===== src/rtl/tagfile_pkg.sv =====
// Shared types, constants and index helpers for the tagfile retire arbiter.
package tagfile_pkg;

  localparam int TF_ADDR_W = 5;
  localparam int TF_DATA_W = 32;
  localparam int unsigned ZERO_REG = 0;

  typedef struct packed {
    logic [TF_ADDR_W-1:0] addr;
    logic [TF_DATA_W-1:0] data;
  } retire_req_t;

  // Single-step modular wrap; callers never exceed 2*n-1.
  function automatic int wrap_idx(input int i, input int n);
    return (i >= n) ? (i - n) : i;
  endfunction

endpackage


===== src/rtl/tagfile_retire_arbiter_rr_multi_select.sv =====
// Round-robin multi-grant selector: walks requesters from ptr, grants up to PORTS
// non-zero-address requests (zero-address ones ride along), skipping address conflicts.
module rr_multi_select
  import tagfile_pkg::*;
#(
  parameter int REQS   = 4,
  parameter int PORTS  = 2,
  parameter int ADDR_W = 5,
  parameter int PTR_W  = $clog2(REQS),
  parameter int PIDX_W = (PORTS > 1) ? $clog2(PORTS) : 1
) (
  input  logic [REQS-1:0]        valid,
  input  logic [REQS*ADDR_W-1:0] addr,
  input  logic [PTR_W-1:0]       ptr,
  output logic [REQS-1:0]        grant,
  output logic [REQS-1:0]        grant_nz,
  output logic [REQS*PIDX_W-1:0] grant_port,
  output logic [PTR_W-1:0]       new_ptr
);

  logic [ADDR_W-1:0] addr_s [REQS];

  always_comb begin
    for (int i = 0; i < REQS; i++) begin
      addr_s[i] = addr[i*ADDR_W +: ADDR_W];
    end
  end

  always_comb begin
    int   idx;
    int   cnt;
    logic hit;
    logic nz;
    grant      = {REQS{1'b0}};
    grant_nz   = {REQS{1'b0}};
    grant_port = {(REQS*PIDX_W){1'b0}};
    new_ptr    = ptr;
    cnt        = 0;
    for (int k = 0; k < REQS; k++) begin
      idx = wrap_idx(int'(ptr) + k, REQS);
      nz  = (addr_s[idx] != ADDR_W'(ZERO_REG));
      hit = 1'b0;
      // Only already-granted non-zero writes block a later same-address request.
      for (int j = 0; j < REQS; j++) begin
        hit = hit | (grant_nz[j] & (addr_s[j] == addr_s[idx]));
      end
      if (valid[idx] && (cnt < PORTS) && !hit) begin
        grant[idx]    = 1'b1;
        grant_nz[idx] = nz;
        grant_port[idx*PIDX_W +: PIDX_W] = PIDX_W'(cnt);
        new_ptr       = PTR_W'(wrap_idx(idx + 1, REQS));
        cnt           = cnt + (nz ? 1 : 0);
      end else begin
        grant[idx] = 1'b0;
      end
    end
  end

endmodule


===== src/rtl/tagfile_retire_arbiter.sv =====
// Tagfile retire arbiter top: fairness pointer, registered write ports, flush/reset masking.
module tagfile_retire_arbiter
  import tagfile_pkg::*;
#(
  parameter int REQS   = 4,
  parameter int PORTS  = 2,
  parameter int ADDR_W = 5,
  parameter int DATA_W = 32
) (
  input  logic                     clk,
  input  logic                     rst_n,
  input  logic [REQS-1:0]          req_valid,
  input  logic [REQS*ADDR_W-1:0]   req_addr,
  input  logic [REQS*DATA_W-1:0]   req_data,
  output logic [REQS-1:0]          req_ready,
  input  logic                     flush,
  output logic [PORTS-1:0]         wr_en,
  output logic [PORTS*ADDR_W-1:0]  wr_addr,
  output logic [PORTS*DATA_W-1:0]  wr_data,
  output logic                     busy
);

  localparam int PTR_W  = $clog2(REQS);
  localparam int PIDX_W = (PORTS > 1) ? $clog2(PORTS) : 1;

  logic [PTR_W-1:0]         rr_ptr_q, rr_ptr_d;
  logic [PORTS-1:0]         wr_en_q, wr_en_d;
  logic [PORTS*ADDR_W-1:0]  wr_addr_q, wr_addr_d;
  logic [PORTS*DATA_W-1:0]  wr_data_q, wr_data_d;
  logic                     busy_q, busy_d;

  logic [REQS-1:0]          grant_s;
  logic [REQS-1:0]          grant_nz_s;
  logic [REQS*PIDX_W-1:0]   grant_port_s;
  logic [PTR_W-1:0]         new_ptr_s;
  logic                     sel_s;

  rr_multi_select #(
    .REQS   (REQS),
    .PORTS  (PORTS),
    .ADDR_W (ADDR_W),
    .PTR_W  (PTR_W),
    .PIDX_W (PIDX_W)
  ) u_sel (
    .valid      (req_valid),
    .addr       (req_addr),
    .ptr        (rr_ptr_q),
    .grant      (grant_s),
    .grant_nz   (grant_nz_s),
    .grant_port (grant_port_s),
    .new_ptr    (new_ptr_s)
  );

  // Grants are withheld during flush and while reset is held.
  always_comb begin
    req_ready = (flush || !rst_n) ? {REQS{1'b0}} : grant_s;
  end

  always_comb begin
    wr_en_d   = {PORTS{1'b0}};
    wr_addr_d = wr_addr_q;
    wr_data_d = wr_data_q;
    rr_ptr_d  = rr_ptr_q;
    sel_s     = 1'b0;
    if (flush) begin
      rr_ptr_d = {PTR_W{1'b0}};
    end else begin
      rr_ptr_d = new_ptr_s;
      for (int p = 0; p < PORTS; p++) begin
        for (int i = 0; i < REQS; i++) begin
          sel_s = grant_nz_s[i] && (grant_port_s[i*PIDX_W +: PIDX_W] == PIDX_W'(p));
          if (sel_s) begin
            wr_en_d[p]                   = 1'b1;
            wr_addr_d[p*ADDR_W +: ADDR_W] = req_addr[i*ADDR_W +: ADDR_W];
            wr_data_d[p*DATA_W +: DATA_W] = req_data[i*DATA_W +: DATA_W];
          end else begin
            wr_en_d[p] = wr_en_d[p];
          end
        end
      end
    end
    busy_d = |wr_en_d;
  end

  always_ff @(posedge clk or negedge rst_n) begin
    if (!rst_n) begin
      rr_ptr_q  <= {PTR_W{1'b0}};
      wr_en_q   <= {PORTS{1'b0}};
      wr_addr_q <= {(PORTS*ADDR_W){1'b0}};
      wr_data_q <= {(PORTS*DATA_W){1'b0}};
      busy_q    <= 1'b0;
    end else begin
      rr_ptr_q  <= rr_ptr_d;
      wr_en_q   <= wr_en_d;
      wr_addr_q <= wr_addr_d;
      wr_data_q <= wr_data_d;
      busy_q    <= busy_d;
    end
  end

  assign wr_en   = wr_en_q;
  assign wr_addr = wr_addr_q;
  assign wr_data = wr_data_q;
  assign busy    = busy_q;

endmodule


===== config.mk =====
export PLATFORM = ihp-sg13g2
export DESIGN_NAME = tagfile_retire_arbiter
export DESIGN_NICKNAME = d
export VERILOG_FILES = /design/src/rtl/tagfile_pkg.sv /design/src/rtl/tagfile_retire_arbiter_rr_multi_select.sv /design/src/rtl/tagfile_retire_arbiter.sv
export SDC_FILE = /design/constraint.sdc
export NUM_CORES = 1
export LEC_CHECK = 0
export BUFFER_PORTS_ARGS = -buffer_cell sg13g2_buf_2
export CAP_MARGIN = 15
export CORE_AREA = 17 17 201 204
export CTS_CLUSTER_SIZE = 6
export DETAILED_ROUTE_END_ITERATION = 10
export DIE_AREA = 0 0 218 221
export PLACE_DENSITY_LB_ADDON = 0.25
export SYNTH_ARGS = -nofsm -noshare
export SYNTH_HDL_FRONTEND = slang
export SYNTH_SLANG_ARGS = --single-unit

===== constraint.sdc =====
create_clock -name clk -period 4.5 [get_ports clk]
set_input_delay 0.675 -clock clk [delete_from_list [all_inputs] [get_ports clk]]
set_output_delay 0.675 -clock clk [all_outputs]
set_load 0.01 [all_outputs]

==> out/metrics.csv, run 1 <==
metric,value,unit
Tot Pwr,5220,uW
initial antenna violation count,0,
All-Layer GR Usage,11.2,%
die height,221,um
Internal,3160,uW
Max-Cap Viols,0,
leakage,1.16,uW
DR WL/cell,33.6,um
Setup WS post-layout,0.540,ns
clock share of power,14.7,%
Reg power frac,30.2,%
Post-Route WL,41600,um
Max Freq,0.253,GHz
final setup fails,0,
xor/xnor share of the synthesized area,6.20,%
"commonest cells after routing, fill and taps aside","248 x buf_2, 129 x o21ai_1, 110 x buf_1",
synthesized area per cell,14.6,um2
final period utilization,88.0,%
startpoint types,flip-flop,
Sw Ratio,39.5,%
CTS buffer count,17,
Comb power frac,55.0,%
Core Area,33300,um2
post-CTS sizing,0,
setup_tns,0,ns
"worst slack, placed",0.502,ns
Detailed Place HPWL,34000,um
Compound-Gate Fraction of Synth Area,26.6,%
Netlist Area Pre-Place,14000,um2
mux contribution to synthesized area,9.07,%
Worst-path clk slew,0.03,ns
register area share after synthesis,27.2,%
Filler cells,2046,
Critical Path End Type,output port,
post-synthesis simple-gate area fraction,14.6,%
Crit Path Category,reg -> out,
share of cells above drive strength 1,23.1,%
Final Wtd Congestion,0.554,
Via Count,8404,
row cnt,48,
Final Util,48.3,%
Final Hold Fails,0,
Multi-input gate area,7930,um2
Tightest Hold Check Type,reg -> reg,
largest family of logic cells by synthesized area,compound AO/OA/AOI/OAI gates,
measured slew at the worst slew-check pin,0.573,ns
Worst-Skew Late Latency,0.30,ns
worst endpoint required time,3.83,ns
root buf cell,buf_8,
final max-slew violation count,0,
"FF+latch count, synth",78,
"commonest non-fill, non-tap cell in the layout",buf_2,
Slew HR,77.1,%
Worst Path Arrival,3.28,ns
Die ar.,48200,um2
drt via density,6.78,
drt drc,0,
crit path max fanout,8,
PwrDens,325,nW/um2
RSZ-0062 raised after global routing,no,
Max VDD drop,0.00720,V
1st-pass router iterations,5,
Psw,2060,uW
dpl cells,1220,
fin cells,1239,
Post-Route Skew,0.00417,ns
max-fanout violation count,1,
DRT iter0 DRCs,564,
vias in the first global route,8461,
Post-CTS Hold Fix Bufs,0,
largest net degree at the start of global routing,17,
Die X,218,um
Layout Nets,1394,
I/O pins,236,
CTS tree,done,
grt total ovfl,0,
Post CTS Setup Buffer Count,0,
# diodes,0,
first-pass GRT wire length,61500,um
Syn Inst Count,962,
Initial Util,42.2,%
post-layout min period,3.96,ns
Syn Nets,1117,
Reg area,3820,um2
Antenna Nets Post-Route,0,
outcome,"finished, violations left",
Port Buffers,235,
YS warnings,1,
post-synthesis cell type count,36,
clock tree sinks,78,
CTS H-Tree Depth,4,
Area Growth Syn to Fin,14.4,%
deepest clock path buffer count,2,
# Taps,0,
failing checks,max-fanout violations,
-- registers in the layout, indices dropped and copies added, names as in the netlist --
register and cells:
wr_addr 10, busy 1, wr_en 1, rr_ptr_q 2
wr_data 64
-- cell families after synthesis --
logic type	count (synthesis)
buffers and inverters	186
and+or+nand+nor	227
xor gates and xnor gates	60
DFF	78
muxes	68
AOI/OAI and AO/OA	343
-- critical path: stages (launching register included) --
cell	delay, ns
dfrbpq_1	0.31
buf_2	0.18
buf_1	0.17
buf_1	0.21
a22oi_1	0.13
nor2_2	0.17
nor2_2	0.09
a221oi_1	0.46
a221oi_1	0.38
nand4_1	0.15
nand4_1	0.25
nor2_1	0.10
a21oi_1	0.06
a221oi_1	0.20
buf_2	0.13
-- cell type report --
type	count	share of cell area, %
multi-input combinational	698	49.3
timing repair buffer	361	19.3
clock buffer	17	4.66
clock inverter	2	0.0677
inverter	83	2.81
sequential	78	23.8
-- through the flow --
step	hold slack [ns]	area (um2)
2_1_floorplan	0.287	14000
3_3_place_gp	0.271	15300
3_5_place_dp	0.275	15300
4_1_cts	0.283	16100
5_1_grt	0.292	16100
6_report	0.280	16100
-- Yosys cell counts, drive strengths merged --
| master | count | area (um2) |
|---|---|---|
| o21ai | 129 | 1170 |
| buf | 103 | 1850 |
| a22oi | 92 | 998 |
| inv | 83 | 452 |
| dfrbpq | 78 | 3820 |
| nand2 | 73 | 530 |
| mux2 | 66 | 1200 |
| a221oi | 51 | 740 |
| a21o | 48 | 613 |
| xnor2 | 45 | 653 |
| nor2 | 33 | 254 |
| a21oi | 23 | 214 |
| nand4 | 20 | 218 |
| nor3 | 20 | 210 |
| and2 | 17 | 154 |
| nand3 | 17 | 154 |
| xor2 | 15 | 218 |
| nor2b | 12 | 127 |
| nand2b | 9 | 92.5 |
| or2 | 6 | 54.4 |
| or3 | 6 | 76.2 |
| nor4 | 5 | 54.4 |
| nand3b | 4 | 50.8 |
| and4 | 3 | 43.5 |
| and3 | 2 | 25.4 |
| mux4 | 2 | 76.2 |
-- path summary, 6_finish.rpt --
path	startpoint	endpoint	slack (ns)	depth (start not counted)
min in group asynchronous	rst_n	wr_data[15]	0.63	1
min	wr_data[35]	wr_data[35]	0.28	2
max reg2reg	rr_ptr_q[0]	wr_data[17]	0.56	16
max	rr_ptr_q[0]	req_ready[2]	0.54	14
max in group asynchronous	rst_n	wr_data[61]	2.98	5
min reg2reg	wr_data[35]	wr_data[35]	0.28	2
-- power groups by stage --
stage	Clock [uW]	Sequential, uW	Combinational (uW)
after floorplan	0	1610	2280
after global placement	0	1590	2800
after detailed placement	0	1580	2830
after CTS	778	1580	2840
after global routing	804	1600	3130
final	769	1580	2870
-- per-layer routing --
metal / GRT usage, % / routed length, um / part of all wire (%)
Metal2: 25.4 / 18600 / 45
Metal3: 19.2 / 20400 / 49
Metal4: 0.843 / 2540 / 6.1
Metal5: 0 / 70 / 0.17
No activity file was read; power rests on OpenSTA's default activity.
==> run 2, diff against run 1 <==
CORE_AREA = 17 17 172 175   (was 17 17 201 204)
DIE_AREA = 0 0 189 192   (was 0 0 218 221)
==> run 2 against run 1 <==
The run still ends with max-fanout violations unresolved. Clock-buffer cell count unchanged. Worst setup slack improved by 0.015 ns. First-iteration DRC count up 63%. Worst hold slack better by 0.0032 ns. Die area fell by 25%. Utilization rose by 19 points. Cell count is the same. Via count increased by 0.40%.
==> out/metrics.csv, run 2 (synthesis gave the netlist of run 1 again) <==
metric,value,unit
outcome,"finished, violations left",
failing checks,max-fanout violations,
Most Crowded Layer GR,Metal2,
sum of buffers and inverters on the critical path,5,
# Taps,0,
worst endpoint required time,4.67,ns
Core Area,24000,um2
Reg area,3820,um2
slowest stage cell on the critical path,a221oi_1,
Tot Pwr,5150,uW
max-fanout violation count,1,
Max stage delay on crit path,0.44,ns
Post-Route Skew,0.00426,ns
Post-Route WL,39100,um
dpl cells,1220,
1st-pass router iterations,5,
root buf cell,buf_8,
Final Wtd Congestion,0.591,
Port Buffers,235,
Tightest Hold Check Type,reg -> reg,
Die X,189,um
post-layout min period,3.94,ns
Post CTS Setup Buffer Count,0,
first-pass GRT wire length,58800,um
Critical Path End Type,flip-flop,
Post-CTS Hold Fix Bufs,0,
row cnt,41,
CTS buffer count,17,
"commonest cells after routing, fill and taps aside","238 x buf_2, 129 x o21ai_1, 123 x buf_1",
Max Freq,0.254,GHz
Worst-Skew Late Latency,0.29,ns
All-Layer GR Usage,14.1,%
Layout Nets,1394,
largest net degree at the start of global routing,17,
Filler cells,1255,
initial antenna violation count,0,
fin cells,1239,
# diodes,0,
final setup fails,0,
drt drc,0,
die height,192,um
vias in the first global route,8330,
Area Growth Syn to Fin,14.0,%
Largest register FFs,64,
Die ar.,36300,um2
DRT iter0 DRCs,919,
leakage,0.593,uW
Worst-path clk slew,0.03,ns
Slew HR,79.1,%
final period utilization,87.7,%
Via Count,8438,
I/O pins,236,
grt Metal3 use,23.3,%
grt total ovfl,0,
Multi-input gate area,7930,um2
Worst Path Arrival,4.12,ns
DR WL/cell,31.5,um
Antenna Nets Post-Route,0,
CTS H-Tree Depth,4,
deepest clock path buffer count,2,
setup_tns,0,ns
"commonest non-fill, non-tap cell in the layout",buf_2,
Crit Path Category,reg -> reg,
measured slew at the worst slew-check pin,0.524,ns
Max-Cap Viols,0,
Final Util,66.9,%
drt via density,6.81,
GRT Metal2 Usage,33.8,%
final max-slew violation count,0,
CP cell instances,"buf_1, buf_1, mux2_1, xnor2_1, o21ai_1, a21o_2, a221oi_1, a221oi_1, nand4_1, and4_1, nand3b_1, a221oi_1, buf_1, buf_2, buf_1, a22oi_1, a221oi_1, a21o_1",
startpoint types,flip-flop,
PwrDens,322,nW/um2
post-CTS sizing,0,
Final Hold Fails,0,
Initial Util,58.7,%
crit path max fanout,8,
clock tree sinks,78,
Detailed Place HPWL,32300,um
Max VDD drop,0.00850,V
CTS tree,done,
share of cells above drive strength 1,22.0,%
RSZ-0062 raised after global routing,no,
GRT Metal4 Usage,0.525,%
Top delay family on crit path,compound AO/OA/AOI/OAI gates,
run 2: cell count changes in the layout (fill, tap and decap cells not counted):
cell	before	now
buf_2	248	238
buf_8	3	1
buf_1	110	123
buf_4	1	0
run 2: worst paths after layout:
check | slack [ns] | from | cells past startpoint | endpoint
setup / recovery | 0.56 | rr_ptr_q[0] | 18 | wr_data[15]
hold / removal | 0.28 | wr_data[45] | 2 | wr_data[45]
setup reg to reg | 0.56 | rr_ptr_q[0] | 18 | wr_data[15]
hold reg to reg | 0.28 | wr_data[45] | 2 | wr_data[45]
max in group asynchronous | 2.97 | rst_n | 5 | wr_data[7]
min in group asynchronous | 0.65 | rst_n | 1 | wr_data[16]
run 2: worst min-delay path, stage by stage (launching register included):
cell and delay, ns:
dfrbpq_1 0.18, nand2_1 0.04, o21ai_1 0.04
run 2: power breakdown:
group / total [uW] / switching, uW / internal, uW
logic: 2810 / 1690 / 1130
registers: 1580 / 125 / 1460
clock network: 760 / 227 / 532
run 2: final cells by class:
type                    count  share of cell area (%)
clock buffers              17                    4.68
clock inverters             2                  0.0680
inverters                  83                    2.82
multi-input cells         698                    49.5
flip-flops and latches     78                    23.9
repair buffers            361                    19.1
run 2: metrics by stage:
stage	worst slack (ns)	hold slack (ns)	instance area, um2
finish	0.556	0.283	16000
global route	0.246	0.295	16000
CTS	0.627	0.284	16000
detailed placement	0.492	0.275	15300
global placement	0.578	0.272	15300
floorplan	1.59	0.287	14000
run 2: per-layer routing:
metal / routed length, um / up-vias
Metal5: 78 / -
Metal4: 2750 / 8
Metal3: 18300 / 407
Metal2: 18000 / 3949
Metal1: - / 4074
